===== config.mk =====
export PLATFORM = ihp-sg13g2
export DESIGN_NAME = fir_sample_streamer
export DESIGN_NICKNAME = d
export VERILOG_FILES = /design/src/rtl/fir_stream_pkg.sv /design/src/rtl/fir_sample_mem.sv /design/src/rtl/fir_sample_streamer.sv
export SDC_FILE = /design/constraint.sdc
export NUM_CORES = 1
export LEC_CHECK = 0
export BUFFER_PORTS_ARGS = -buffer_cell sg13g2_buf_4
export CAP_MARGIN = 30
export CORE_ASPECT_RATIO = 0.75
export CORE_UTILIZATION = 50
export CTS_BUF_LIST = sg13g2_buf_4 sg13g2_buf_8
export DETAILED_ROUTE_END_ITERATION = 10
export PLACE_DENSITY = 0.72
export SLEW_MARGIN = 10
export SYNTH_ARGS = -nofsm -noshare
export SYNTH_HDL_FRONTEND = slang
export SYNTH_SLANG_ARGS = --single-unit

===== constraint.sdc =====
create_clock -name clk -period 4.2 [get_ports clk]
set_clock_uncertainty 0.2 [all_clocks]
set_input_delay 0.84 -clock clk [delete_from_list [all_inputs] [get_ports clk]]
set_output_delay 0.84 -clock clk [all_outputs]
set_load 0.02 [all_outputs]

===== src/rtl/fir_stream_pkg.sv =====
// Shared types and defaults for the FIR sample streamer.
package fir_stream_pkg;

  localparam int SAMPLE_W         = 16;
  localparam int DEF_GAP          = 1;
  localparam int DEF_FLUSH_CYCLES = 10;

  typedef enum logic [2:0] {
    ST_IDLE  = 3'd0,
    ST_SEND  = 3'd1,
    ST_GAP   = 3'd2,
    ST_FLUSH = 3'd3,
    ST_DONE  = 3'd4
  } state_e;

endpackage


===== src/rtl/fir_sample_mem.sv =====
// Sample buffer: one synchronous write port, one asynchronous read port.
module fir_sample_mem
  import fir_stream_pkg::*;
#(
  parameter int DW    = SAMPLE_W,
  parameter int DEPTH = 100,
  parameter int AW    = $clog2(DEPTH)
) (
  input  logic          clk,
  input  logic          we_i,
  input  logic [AW-1:0] waddr_i,
  input  logic [DW-1:0] wdata_i,
  input  logic [AW-1:0] raddr_i,
  output logic [DW-1:0] rdata_o
);

  localparam logic [AW:0] DEPTH_C = (AW+1)'(DEPTH);

  logic [DW-1:0] mem_q [DEPTH];

  // Write port; contents intentionally survive reset
  always_ff @(posedge clk) begin
    if (we_i && ({1'b0, waddr_i} < DEPTH_C)) begin
      mem_q[waddr_i] <= wdata_i;
    end
  end

  assign rdata_o = ({1'b0, raddr_i} < DEPTH_C) ? mem_q[raddr_i] : '0;

endmodule


===== src/rtl/fir_sample_streamer.sv =====
// Streams a buffered block of samples to the FIR input as spaced
// single-cycle strobes, then flushes and pulses done.
module fir_sample_streamer
  import fir_stream_pkg::*;
#(
  parameter int DW           = SAMPLE_W,
  parameter int DEPTH        = 100,
  parameter int AW           = $clog2(DEPTH),
  parameter int GAP          = DEF_GAP,
  parameter int FLUSH_CYCLES = DEF_FLUSH_CYCLES
) (
  input  logic          clk,
  input  logic          rst,
  input  logic          wr_en,
  input  logic [AW-1:0] wr_addr,
  input  logic [DW-1:0] wr_data,
  input  logic          start,
  input  logic [AW:0]   count,
  input  logic          pause,
  output logic          data_valid,
  output logic [DW-1:0] x_out,
  output logic          busy,
  output logic          done
);

  localparam int GW = $clog2(GAP + 2);
  localparam int FW = $clog2(FLUSH_CYCLES + 2);
  localparam int GAP_LOAD_I   = (GAP > 0) ? GAP - 1 : 0;
  localparam int FLUSH_LOAD_I = (FLUSH_CYCLES > 0) ? FLUSH_CYCLES - 1 : 0;
  localparam logic [GW-1:0] GAP_LOAD   = GW'(GAP_LOAD_I);
  localparam logic [FW-1:0] FLUSH_LOAD = FW'(FLUSH_LOAD_I);
  localparam logic [AW:0]   DEPTH_C    = (AW+1)'(DEPTH);

  state_e        state_q;
  logic [AW:0]   idx_q;
  logic [AW:0]   count_q;
  logic [GW-1:0] gap_cnt_q;
  logic [FW-1:0] flush_cnt_q;
  logic          dv_q;
  logic [DW-1:0] x_q;
  logic          busy_q;
  logic          done_q;

  logic [AW:0]   count_d;
  logic          more_d;
  logic          mem_we_d;
  logic [DW-1:0] rd_data_d;

  // Requested length clamped to the buffer size; remaining-sample flag
  always_comb begin
    count_d = count;
    if (count > DEPTH_C) begin
      count_d = DEPTH_C;
    end else begin
      count_d = count;
    end
    more_d = (idx_q < count_q);
  end

  // Writes are only accepted while no stream is in flight
  assign mem_we_d = wr_en && ((state_q == ST_IDLE) || (state_q == ST_DONE));

  fir_sample_mem #(
    .DW    (DW),
    .DEPTH (DEPTH),
    .AW    (AW)
  ) u_mem (
    .clk     (clk),
    .we_i    (mem_we_d),
    .waddr_i (wr_addr),
    .wdata_i (wr_data),
    .raddr_i (idx_q[AW-1:0]),
    .rdata_o (rd_data_d)
  );

  // Streaming FSM with its index, gap and flush counters
  always_ff @(posedge clk) begin
    if (!rst) begin
      state_q     <= ST_IDLE;
      idx_q       <= '0;
      count_q     <= '0;
      gap_cnt_q   <= '0;
      flush_cnt_q <= '0;
      dv_q        <= 1'b0;
      x_q         <= '0;
      busy_q      <= 1'b0;
      done_q      <= 1'b0;
    end else begin
      dv_q   <= 1'b0;
      done_q <= 1'b0;
      case (state_q)
        ST_IDLE: begin
          idx_q <= '0;
          if (start) begin
            count_q <= count_d;
            if (count_d != '0) begin
              state_q <= ST_SEND;
              dv_q    <= 1'b1;
              x_q     <= rd_data_d;
              idx_q   <= (AW+1)'(1'b1);
              busy_q  <= 1'b1;
            end else begin
              state_q <= ST_DONE;
              done_q  <= 1'b1;
            end
          end
        end
        ST_SEND: begin
          if (more_d && (GAP == 0) && !pause) begin
            dv_q  <= 1'b1;
            x_q   <= rd_data_d;
            idx_q <= idx_q + (AW+1)'(1'b1);
          end else if (more_d || (GAP != 0)) begin
            // With GAP=0 a paused strobe waits here with the gap already spent
            state_q   <= ST_GAP;
            gap_cnt_q <= GAP_LOAD;
          end else begin
            state_q     <= ST_FLUSH;
            flush_cnt_q <= FLUSH_LOAD;
          end
        end
        ST_GAP: begin
          if (gap_cnt_q == '0) begin
            if (more_d) begin
              if (!pause) begin
                state_q <= ST_SEND;
                dv_q    <= 1'b1;
                x_q     <= rd_data_d;
                idx_q   <= idx_q + (AW+1)'(1'b1);
              end
            end else begin
              state_q     <= ST_FLUSH;
              flush_cnt_q <= FLUSH_LOAD;
            end
          end else begin
            gap_cnt_q <= gap_cnt_q - GW'(1'b1);
          end
        end
        ST_FLUSH: begin
          if (flush_cnt_q == '0) begin
            state_q <= ST_DONE;
            done_q  <= 1'b1;
            busy_q  <= 1'b0;
          end else begin
            flush_cnt_q <= flush_cnt_q - FW'(1'b1);
          end
        end
        ST_DONE: begin
          state_q <= ST_IDLE;
        end
        default: begin
          state_q <= ST_IDLE;
          busy_q  <= 1'b0;
        end
      endcase
    end
  end

  assign data_valid = dv_q;
  assign x_out      = x_q;
  assign busy       = busy_q;
  assign done       = done_q;

endmodule

==> results of run 1 <==
-- synth_stat cells, types with 4 or more instances --
| library cell | instances |
|---|---|
| nand2_1 | 91 |
| a21o_1 | 8 |
| buf_4 | 204 |
| buf_8 | 127 |
| or2_1 | 6 |
| dfrbpq_1 | 1650 |
| nand4_1 | 14 |
| o21ai_1 | 127 |
| inv_2 | 6 |
| nor4_2 | 4 |
| a221oi_1 | 36 |
| buf_2 | 57 |
| nand3b_1 | 4 |
| nor2b_1 | 20 |
| buf_1 | 218 |
| nor2_2 | 15 |
| a21oi_2 | 6 |
| inv_1 | 26 |
| and3_1 | 6 |
| a21oi_1 | 51 |
| a22oi_1 | 68 |
| mux2_1 | 1648 |
| nand3_1 | 37 |
| nor4_1 | 10 |
| and2_1 | 25 |
| nand2b_1 | 86 |
| mux4_1 | 406 |
| nor2_1 | 147 |
| nor3_1 | 24 |
-- flip-flops by register name, summed over array words and instances, names as in the netlist, named ones only --
register     flops
gap_cnt_q        2
idx_q            8
state_q          3
busy             1
done             1
u_mem.mem_q   1600
x_out           16
flush_cnt_q      4
count_q          7
data_valid       1
-- final cells by class --
| type | count | area, um^2 |
|---|---|---|
| inverter | 32 | 185 |
| clock buffer | 272 | 6420 |
| clock inverter | 2 | 12.7 |
| fill | 13800 | 123000 |
| timing repair buffer | 769 | 6250 |
| multi-input combinational | 2855 | 52800 |
| tie | 1650 | 12000 |
| sequential | 1650 | 80800 |
-- per-stage QoR --
step / instance area [um^2] / hold slack (ns) / cells / util (%) / worst slack, ns
final: 158000 / 0.0916 / 7230 / 56.4 / 0.894
after CTS: 158000 / 0.0930 / 7230 / 56.4 / 0.868
after floorplan: 154000 / 0.0700 / 6794 / - / 2.14
after global placement: 152000 / 0.0807 / 6956 / 54.1 / 0.912
after global routing: 158000 / 0.112 / 7230 / 56.4 / 0.635
after detailed placement: 152000 / 0.0840 / 6956 / 54.1 / 0.888
-- worst min path at each step --
stage,to,slack [ns],depth (start not counted),start
2_1_floorplan,gap_cnt_q[1]$_SDFFE_PN0P_,0.07,2,gap_cnt_q[1]$_SDFFE_PN0P_
3_3_place_gp,x_out[9]$_SDFFE_PN0P_,0.08,2,x_out[9]$_SDFFE_PN0P_
3_5_place_dp,x_out[13]$_SDFFE_PN0P_,0.08,2,x_out[13]$_SDFFE_PN0P_
4_1_cts,x_out[13]$_SDFFE_PN0P_,0.09,2,x_out[13]$_SDFFE_PN0P_
5_1_grt,x_out[13]$_SDFFE_PN0P_,0.11,2,x_out[13]$_SDFFE_PN0P_
6_report,x_out[13]$_SDFFE_PN0P_,0.09,2,x_out[13]$_SDFFE_PN0P_
-- where the power goes --
group	switching, mW	internal (mW)
registers	0.406	22.8
clock network	4.04	4.77
logic	1.11	1.18
total	5.56	28.7
-- critical path, cell delays in order, from the launching register on --
cell	delay [ns]
dfrbpq_1	0.50
buf_4	0.31
buf_1	0.26
buf_2	0.21
buf_1	0.19
buf_1	0.17
nand2b_1	0.08
o21ai_1	0.10
a221oi_1	0.20
o21ai_1	0.14
nand2_1	0.15
a21o_1	0.21
a221oi_1	0.29
o21ai_1	0.15
-- cells in the final DEF, fill, tap and decap left out, types with 70 or more instances in the layout --
cell type,netlist,routed
dfrbpq_1,1650,1650
tiehi,1,1650
mux2_1,1648,1648
buf_1,218,628
mux4_1,406,406
buf_8,127,275
nor2_1,147,147
o21ai_1,127,127
nand2_1,91,91
nand2b_1,86,86
buf_2,57,70
-- layer usage --
layer / vias to the layer above / global-route usage, % / part of all wire, % / routed length, um
Metal5: - / 0.0728 / 0.19 / 554
Metal3: 658 / 21.4 / 51 / 150000
Metal2: 21300 / 24.4 / 47 / 138000
Metal1: 23000 / - / - / -
Metal4: 18 / 0.349 / 2.2 / 6350
-- cell families (layout without fill, tap and decap cells) --
| logic type | count (synthesis) | count (layout) | share of synthesized area (%) |
|---|---|---|---|
| buffers and inverters | 639 | 1075 | 5.84 |
| muxes | 2054 | 2054 | 32.0 |
| DFF | 1650 | 1650 | 56.9 |
| AOI/OAI and AO/OA | 297 | 297 | 2.17 |
| and+or+nand+nor | 504 | 504 | 3.08 |
| other | 1 | 1650 | 0.00511 |
==> results.py, run 1 <==
metrics = {
    "logic_synthesis": {
        "synth.yosys.warnings": 1,
        "ys_seq_elements": 1650,
        "synth-seq-area-share_pct": 56.9,
        "synth_top_cell_by_area": "dfrbpq_1",
        "synthCells": 5145,
        "ys_top_cells_by_area": "dfrbpq_1 (57%), mux2_1 (21%), mux4_1 (11%)",
        "ys.flop_type": "dfrbpq_1",
        "yosysTopAreaCellShare_pct": 56.9,
        "netlist_area_um2": 142000,
        "avgSynthCellArea_um2": 27.6,
        "synth_cell_types": 39,
    },
    "routing": {
        "post_drt_wl_per_cell_um": 40.7,
        "dr.pass1.iters": 5,
        "drt_wl_total_mm": 294,
        "antenna_left": 0,
        "avgViaCountPerCell": 6.22,
        "route.detailed.drc": 0,
        "drt_iter0_drc": 2332,
        "num_vias": 45000,
    },
    "timing": {
        "max_slew.worst_pin.slew_ns": 0.733,
        "finalSetupViolCount": 0,
        "fanout_violations": 1,
        "drv_slew": 0,
        "layout_min_cycle_time_ns": 3.31,
        "hold_viol": 0,
        "fmax_mhz": 302,
        "tns_ns": 0,
        "min_period_over_period_pct": 78.7,
        "relSlewSlack_pct": 70.8,
        "rsz0062_at_grt": "false",
    },
    "floorplanning": {
        "num_io_pins": 55,
        "fp.dieH_um": 496,
        "tap_cells": 0,
        "initial_core_util_pct": 50.5,
        "die-area_um2": 323000,
        "core_area_um2": 281000,
        "fp-row-count": 121,
        "die_x_um": 650,
    },
    "grt": {
        "overflow": 0,
        "grt_pass1_vias": 49500,
        "grt_usage_pct": 11.5,
        "grt_antenna_before_repair": 1,
        "grt_max_degree": 17,
        "grt_pass1_wl_mm": 421,
    },
    "status": {
        "violations": "fanout limit",
        "status": "complete, but fails checks",
    },
    "cells_and_area": {
        "antennaDiodeCount": 0,
        "syn2layout_area_growth_pct": 11.7,
        "drive_above_1_share_pct": 6.27,
        "nets": 7250,
    },
    "placed_design": {
        "gp_congestion": 0.488,
        "port_buffers": 54,
        "post-dp-hpwl_mm": 227,
    },
    "setup_path": {
        "worst_setup_path_end_kind": "flop",
        "r2r-end": "x_out[3]$_SDFFE_PN0P_",
        "worstPathArrival_ns": 3.49,
        "crit_fanout": 8,
        "reg2reg_slack_ns": 0.89,
        "start_kind": "flop",
        "cp-endpoint": "x_out[3]$_SDFFE_PN0P_",
        "path_class": "flop to flop",
        "cp_data_required_time_ns": 4.38,
        "r2r_cells": 13,
    },
    "clock_network": {
        "cts_tree": "done",
        "cts.root.buffer_cell": "buf_8",
        "numClockSinks": 1650,
        "cts.repair.resized": 0,
        "post-cts-setup-buffers": 0,
        "path_clk_slew_ns": 0.04,
        "h-tree-depth": 5,
        "cts_buffer_depth": 4,
        "holdBufCountCts": 0,
        "cts_made_buffers": 256,
        "clk_latency_ns": 0.52,
    },
    "power_and_ir_drop": {
        "leakage_nw": 8620,
        "max-vdd-ir-drop_mv": 6.68,
        "powerDensity_nw_per_um2": 216,
        "power.total_mw": 34.3,
    },
    "run": {
        "max-cap-violations": 0,
    },
    "worst_hold_path": {
        "worstHoldPathType": "flop to flop",
    },
}
(Power assumes the default switching activity.)
==> run 2, diff against run 1 <==
--- a/config.mk
+++ b/config.mk
@@ -5,13 +5,14 @@
 export SDC_FILE = /design/constraint.sdc
 export NUM_CORES = 1
 export LEC_CHECK = 0
+export ABC_AREA = 1
 export BUFFER_PORTS_ARGS = -buffer_cell sg13g2_buf_4
 export CAP_MARGIN = 30
 export CORE_ASPECT_RATIO = 0.75
 export CORE_UTILIZATION = 50
 export CTS_BUF_LIST = sg13g2_buf_4 sg13g2_buf_8
 export DETAILED_ROUTE_END_ITERATION = 10
-export PLACE_DENSITY = 0.72
+export PLACE_DENSITY = 0.75
 export SLEW_MARGIN = 10
 export SYNTH_ARGS = -nofsm -noshare
 export SYNTH_HDL_FRONTEND = slang
==> constraint.sdc (replaced) <==
create_clock -name clk -period 2.84 [get_ports clk]
set_clock_uncertainty 0.2 [all_clocks]
set_input_delay 0.568 -clock clk [delete_from_list [all_inputs] [get_ports clk]]
set_output_delay 0.568 -clock clk [all_outputs]
set_load 0.02 [all_outputs]
==> results.py, run 2 <==
metrics = {
    "floorplanning": {
        "tap_cells": 0,
        "die_x_um": 679,
        "die-area_um2": 351000,
        "num_io_pins": 55,
        "initial_core_util_pct": 50.3,
        "fp-row-count": 127,
        "core_area_um2": 309000,
        "fp.dieH_um": 518,
    },
    "timing": {
        "rsz0062_at_grt": "false",
        "hold_viol": 0,
        "max_slew.worst_pin.slew_ns": 0.702,
        "tns_ns": 0,
        "relSlewSlack_pct": 72.0,
        "min_period_over_period_pct": 95.1,
        "drv_slew": 0,
        "fmax_mhz": 370,
        "layout_min_cycle_time_ns": 2.70,
        "fanout_violations": 1,
        "finalSetupViolCount": 0,
    },
    "power_and_ir_drop": {
        "power.total_mw": 58.4,
        "leakage_nw": 9400,
        "powerDensity_nw_per_um2": 341,
        "max-vdd-ir-drop_mv": 16.7,
    },
    "routing": {
        "dr.pass1.iters": 5,
        "drt_wl_total_mm": 357,
        "num_vias": 72800,
        "avgViaCountPerCell": 6.03,
        "antenna_left": 0,
        "post_drt_wl_per_cell_um": 29.6,
        "route.detailed.drc": 0,
        "drt_iter0_drc": 4993,
    },
    "logic_synthesis": {
        "ys_top_cells_by_area": "dfrbpq_1 (52%), o21ai_1 (11%), nand2_1 (9.5%)",
        "avgSynthCellArea_um2": 16.3,
        "netlist_area_um2": 155000,
        "yosysMostFrequentCell": "nand2_1",
        "yosysTopAreaCellShare_pct": 52.0,
        "synth.yosys.warnings": 1,
        "synth_top_cell_by_area": "dfrbpq_1",
        "synth-seq-area-share_pct": 52.0,
        "synth_cell_types": 34,
        "ys_seq_elements": 1650,
        "synth_common_cells": "nand2_1 (2,032), o21ai_1 (1,930), dfrbpq_1 (1,650)",
        "synthCells": 9554,
        "ys.flop_type": "dfrbpq_1",
    },
    "placed_design": {
        "post-dp-hpwl_mm": 276,
        "gp_congestion": 0.506,
        "port_buffers": 54,
    },
    "setup_path": {
        "r2r-end": "x_out[7]$_SDFFE_PN0P_",
        "cp_cell_sequence": "buf_8 > buf_8 > buf_16 > buf_2 > buf_1 > buf_1 > nand2_1 > nand3_1 > nand3_1 > o21ai_1 > nand2_1 > nand3_1 > nand3_1 > nand2_2 > nor2_1 > nor2_1 > nor2b_1 > nor2_1",
        "cp_data_required_time_ns": 3.04,
        "crit_top_cell": "nand3_1",
        "start_kind": "flop",
        "worst_setup_path_end_kind": "flop",
        "cp_slowest_stage_delay_ns": 0.35,
        "path_class": "flop to flop",
        "crit_fanout": 8,
        "crit_path_top_delay_cell": "nand3_1",
        "r2r_cells": 18,
        "cp-endpoint": "x_out[7]$_SDFFE_PN0P_",
        "reg2reg_slack_ns": 0.14,
        "worstPathArrival_ns": 2.90,
    },
    "grt": {
        "grt_use_metal2_pct": 28.5,
        "grt_pass1_wl_mm": 526,
        "overflow": 0,
        "grt_pass1_vias": 71000,
        "metal3_usage_pct": 22.1,
        "grt_max_degree": 17,
        "busiest_layer": "Metal2",
        "metal4_usage_pct": 0.512,
        "grt_usage_pct": 12.7,
        "grt_antenna_before_repair": 2,
    },
    "cells_and_area": {
        "largest-register": "u_mem.mem_q",
        "num-fill-cells": 16900,
        "multi_input_area_um2": 56000,
        "drive_above_1_share_pct": 8.15,
        "mostFrequentLayoutCell": "nand2_1",
        "finish.utilization_pct": 55.5,
        "largest_register_ffs": 1600,
        "antennaDiodeCount": 0,
        "syn2layout_area_growth_pct": 10.3,
        "nets": 12100,
        "regArea_um2": 80800,
        "final_cell_mix": "nand2_1 (2,031), o21ai_1 (1,930), dfrbpq_1 (1,650), tiehi (1,650), buf_1 (1,177)",
    },
    "run": {
        "max-cap-violations": 0,
    },
    "status": {
        "violations": "fanout limit",
        "status": "complete, but fails checks",
    },
    "clock_network": {
        "h-tree-depth": 5,
        "post-cts-setup-buffers": 0,
        "cts_tree": "done",
        "cts_made_buffers": 256,
        "path_clk_slew_ns": 0.04,
        "clk_latency_ns": 0.53,
        "cts_buffer_depth": 4,
        "cts.root.buffer_cell": "buf_8",
        "numClockSinks": 1650,
    },
    "worst_hold_path": {
        "whs_path_depth": 2,
        "worstHoldPathType": "flop to flop",
    },
}
-- run 2: cell count changes after synthesis, sizes merged, moves of 384 or more --
cell	change
a21oi	+385
inv	+384
mux2	-1648
mux4	-406
nand2	+2207
nand2b	+442
nand3	+918
o21ai	+1803
-- run 2: cell type report --
class                           instances  area share, %
Tie cell                             1650           6.99
Timing Repair Buffer                 1584           8.03
Multi-Input combinational cell       6507           32.7
Clock inverter                          2        0.00953
Sequential cell                      1650           47.2
Inverter                              416           1.36
Clock buffer                          271           3.73
-- run 2: stage by stage --
step / area, um^2 / cells / hold WS [ns] / setup slack [ns]
after floorplan: 167000 / 11200 / 0.0569 / 0.886
after global placement: 165000 / 11800 / 0.0703 / 0.175
after detailed placement: 165000 / 11800 / 0.0744 / 0.146
after CTS: 171000 / 12100 / 0.00476 / 0.131
after global routing: 171000 / 12100 / 0.00346 / 0.0177
final: 171000 / 12100 / 0.0824 / 0.139
-- run 2: timing repair --
item	4_1_cts	5_1_grt
endpoints found under the hold margin	10	1
resized for setup	0	2
setup endpoints to repair	0	4
hold buffers	6	1
-- run 2: critical path: cells and delay by family (launching register included) --
kind	cells	cell delay, ns
simple gates	11	1.27
buf+inv	6	0.72
flops	1	0.21
compound gates	1	0.14
-- run 2: cells by family after synthesis --
family                 after synthesis  share of synthesized area [%]
buffers and inverters             1396                           11.9
DFF                               1650                           52.0
and+or+nand+nor                   4115                           22.0
other                                1                        0.00467
AOI/OAI and AO/OA                 2392                           14.0
-- run 2: where the power goes --
part	internal (mW)	switching, mW
clock	7.03	6.02
sequential	33.8	0.711
combinational	3.57	7.22
total	44.4	13.9
-- run 2: worst min path at each step --
stage,end,startpoint,slack [ns]
2_1_floorplan,gap_cnt_q[1]$_SDFFE_PN0P_,gap_cnt_q[1]$_SDFFE_PN0P_,0.06
3_3_place_gp,gap_cnt_q[1]$_SDFFE_PN0P_,gap_cnt_q[1]$_SDFFE_PN0P_,0.07
3_5_place_dp,gap_cnt_q[1]$_SDFFE_PN0P_,gap_cnt_q[1]$_SDFFE_PN0P_,0.07
4_1_cts,state_q[1]$_SDFFE_PN0P_,start,0.005
5_1_grt,count_q[6]$_SDFFE_PN0P_,count[6],0.003
6_report,gap_cnt_q[1]$_SDFFE_PN0P_,gap_cnt_q[1]$_SDFFE_PN0P_,0.08
-- run 2: routing by layer --
metal / wire (um) / vias to the layer above
Metal4: 21000 / 80
Metal1: - / 36100
Metal5: 1310 / -
Metal3: 170000 / 2784
Metal2: 165000 / 33800
==> run 3, diff against run 2 <==
--- a/config.mk
+++ b/config.mk
@@ -12,6 +12,7 @@
 export CORE_UTILIZATION = 50
 export CTS_BUF_LIST = sg13g2_buf_4 sg13g2_buf_8
 export DETAILED_ROUTE_END_ITERATION = 10
+export HOLD_SLACK_MARGIN = 0.1
 export PLACE_DENSITY = 0.75
 export SLEW_MARGIN = 10
 export SYNTH_ARGS = -nofsm -noshare
==> results.py, run 3 (same netlist as run 2, synthesis figures left out) <==
metrics = {
    "clock_network": {
        "cts_tree": "done",
        "numClockSinks": 1650,
        "clk_latency_ns": 0.53,
        "cts.root.buffer_cell": "buf_8",
        "cts_buffer_depth": 4,
        "path_clk_slew_ns": 0.04,
        "cts_made_buffers": 256,
        "h-tree-depth": 5,
    },
    "routing": {
        "antenna_left": 0,
        "num_vias": 76400,
        "avgViaCountPerCell": 6.01,
        "route.detailed.drc": 0,
        "post_drt_wl_per_cell_um": 29.3,
        "drt_wl_total_mm": 373,
        "drt_iter0_drc": 5410,
        "dr.pass1.iters": 5,
    },
    "cells_and_area": {
        "instances_no_fill": 12700,
        "largest-register": "u_mem.mem_q",
        "drive_above_1_share_pct": 7.74,
        "syn2layout_area_growth_pct": 17.0,
        "final_cell_mix": "nand2_1 (2,031), o21ai_1 (1,930), dfrbpq_1 (1,650), tiehi (1,650), buf_1 (1,177)",
        "regArea_um2": 80800,
        "num-fill-cells": 16100,
        "mostFrequentLayoutCell": "nand2_1",
        "multi_input_area_um2": 56000,
        "fin_area_um2": 182000,
        "antennaDiodeCount": 0,
        "largest_register_ffs": 1600,
        "nets": 12700,
    },
    "setup_path": {
        "worstPathArrival_ns": 2.97,
        "crit_path_top_delay_cell": "nand3_1",
        "worst_setup_path_end_kind": "flop",
        "start_kind": "flop",
        "cp_cell_sequence": "buf_8 > buf_8 > buf_16 > buf_2 > buf_1 > buf_1 > nand2_1 > nand3_1 > nand3_1 > o21ai_1 > nand2_1 > nand3_1 > nand3_1 > nand2_2 > nor2_1 > nor2_1 > nor2b_1 > nor2_1",
        "cp_slowest_stage_delay_ns": 0.42,
        "reg2reg_slack_ns": 0.07,
        "r2r_cells": 18,
        "crit_buf_inv": 6,
        "r2r-end": "x_out[7]$_SDFFE_PN0P_",
        "crit_top_cell": "nand3_1",
        "crit_fanout": 8,
        "cp_data_required_time_ns": 3.04,
        "path_class": "flop to flop",
        "cp_top_family": "simple AND/OR/NAND/NOR gates",
    },
    "timing": {
        "max_slew.worst_pin.slew_ns": 0.695,
        "fmax_mhz": 360,
        "relSlewSlack_pct": 72.3,
        "finalSetupViolCount": 0,
        "min_period_over_period_pct": 97.7,
        "hold_viol": 0,
        "fanout_violations": 1,
        "rsz0062_at_grt": "false",
        "layout_min_cycle_time_ns": 2.77,
        "drv_slew": 0,
        "tns_ns": 0,
        "timing.hold.ws_ns": 0.0936,
    },
    "power_and_ir_drop": {
        "internal-power_mw": 45.1,
        "pwr-share-seq_pct": 58.2,
        "clockPowerShare_pct": 22.1,
        "comb_power_share_pct": 19.7,
        "max-vdd-ir-drop_mv": 16.8,
        "powerDensity_nw_per_um2": 326,
        "p_switching_mw": 14.2,
        "power.switching_fraction_pct": 23.9,
        "leakage_nw": 9000,
    },
    "grt": {
        "metal3_usage_pct": 22.7,
        "grt_use_metal2_pct": 30.2,
        "grt_usage_pct": 13.3,
        "busiest_layer": "Metal2",
        "grt_pass1_vias": 74600,
        "grt_max_degree": 17,
        "overflow": 0,
        "metal4_usage_pct": 0.769,
        "grt_antenna_before_repair": 2,
        "grt_pass1_wl_mm": 552,
    },
    "status": {
        "status": "complete, but fails checks",
        "violations": "fanout limit",
    },
    "floorplanning": {
        "tap_cells": 0,
        "fp.dieH_um": 518,
        "initial_core_util_pct": 50.3,
        "die-area_um2": 351000,
        "core_area_um2": 309000,
        "num_io_pins": 55,
        "die_x_um": 679,
        "fp-row-count": 127,
    },
    "worst_hold_path": {
        "worstHoldPathType": "flop to flop",
        "hp-start": "u_mem.mem_q[89][10]$_DFFE_PP_",
        "whs_path_depth": 2,
        "hold_end": "u_mem.mem_q[89][10]$_DFFE_PP_",
    },
    "run": {
        "max-cap-violations": 0,
    },
    "placed_design": {
        "dp.cells": 11800,
        "postPlaceCellArea_um2": 165000,
        "post-dp-hpwl_mm": 276,
        "port_buffers": 54,
        "gp_congestion": 0.506,
    },
}
==> run 3: cell count changes in the layout (fill, tap and decap cells not counted) <==
cell / before / now
dlygate4sd3_1: 7 / 649
==> run 3: power by group through the flow <==
stage	registers [mW]	clock network (mW)	logic (mW)
after global routing	34.6	13.8	12.6
final	34.5	13.1	11.7
after detailed placement	34.9	0	10.4
after floorplan	34.6	0	7.39
after global placement	34.8	0	10.2
after CTS	34.5	13.0	11.3
==> run 3: per-stage QoR <==
step	total power, mW	utilization [%]	worst slack [ns]
floorplan	42.0	-	0.886
global placement	45.0	53.4	0.175
detailed placement	45.3	53.4	0.146
CTS	58.7	58.9	0.131
global route	61.0	58.9	0.0160
finish	59.3	58.9	0.0661
==> run 3: how the worst max path moves through the flow <==
stage                from  slack [ns]                      endpoint  cells past startpoint
3_3_place_gp         flop        0.18         x_out[3]$_SDFFE_PN0P_                     14
6_report             flop        0.07         x_out[7]$_SDFFE_PN0P_                     18
3_5_place_dp         flop        0.15         x_out[3]$_SDFFE_PN0P_                     14
2_1_floorplan  wr_addr[2]        0.89  u_mem.mem_q[10][0]$_DFFE_PP_                     13
5_1_grt              flop        0.02         x_out[7]$_SDFFE_PN0P_                     18
4_1_cts              flop        0.13         x_out[3]$_SDFFE_PN0P_                     14
==> run 3: tightest hold or removal path: cells and delay by family, from the launching register on <==
family	cells	cell delay, ns
flip-flops	1	0.18
AND/OR/NAND/NOR	1	0.04
AO/OA/AOI/OAI	1	0.04
==> run 3: cell type report <==
class | count | share of cell area (%)
tie | 1650 | 6.59
multi-input combinational | 6507 | 30.8
inverter | 416 | 1.28
clock inverter | 2 | 0.00898
clock buffer | 271 | 3.52
timing repair buffer | 2226 | 13.3
sequential | 1650 | 44.5
==> run 3: layer usage <==
metal,vias to the layer above,routed length [um]
Metal1,37400,-
Metal2,35500,173000
Metal3,3388,174000
Metal4,103,24900
Metal5,-,1570
==> run 3: what timing repair did <==
item	in CTS	in global routing
hold buffers	649	0
resized for setup	0	2
setup buffers	0	0
setup endpoints to repair	0	5
endpoints found under the hold margin	651	0
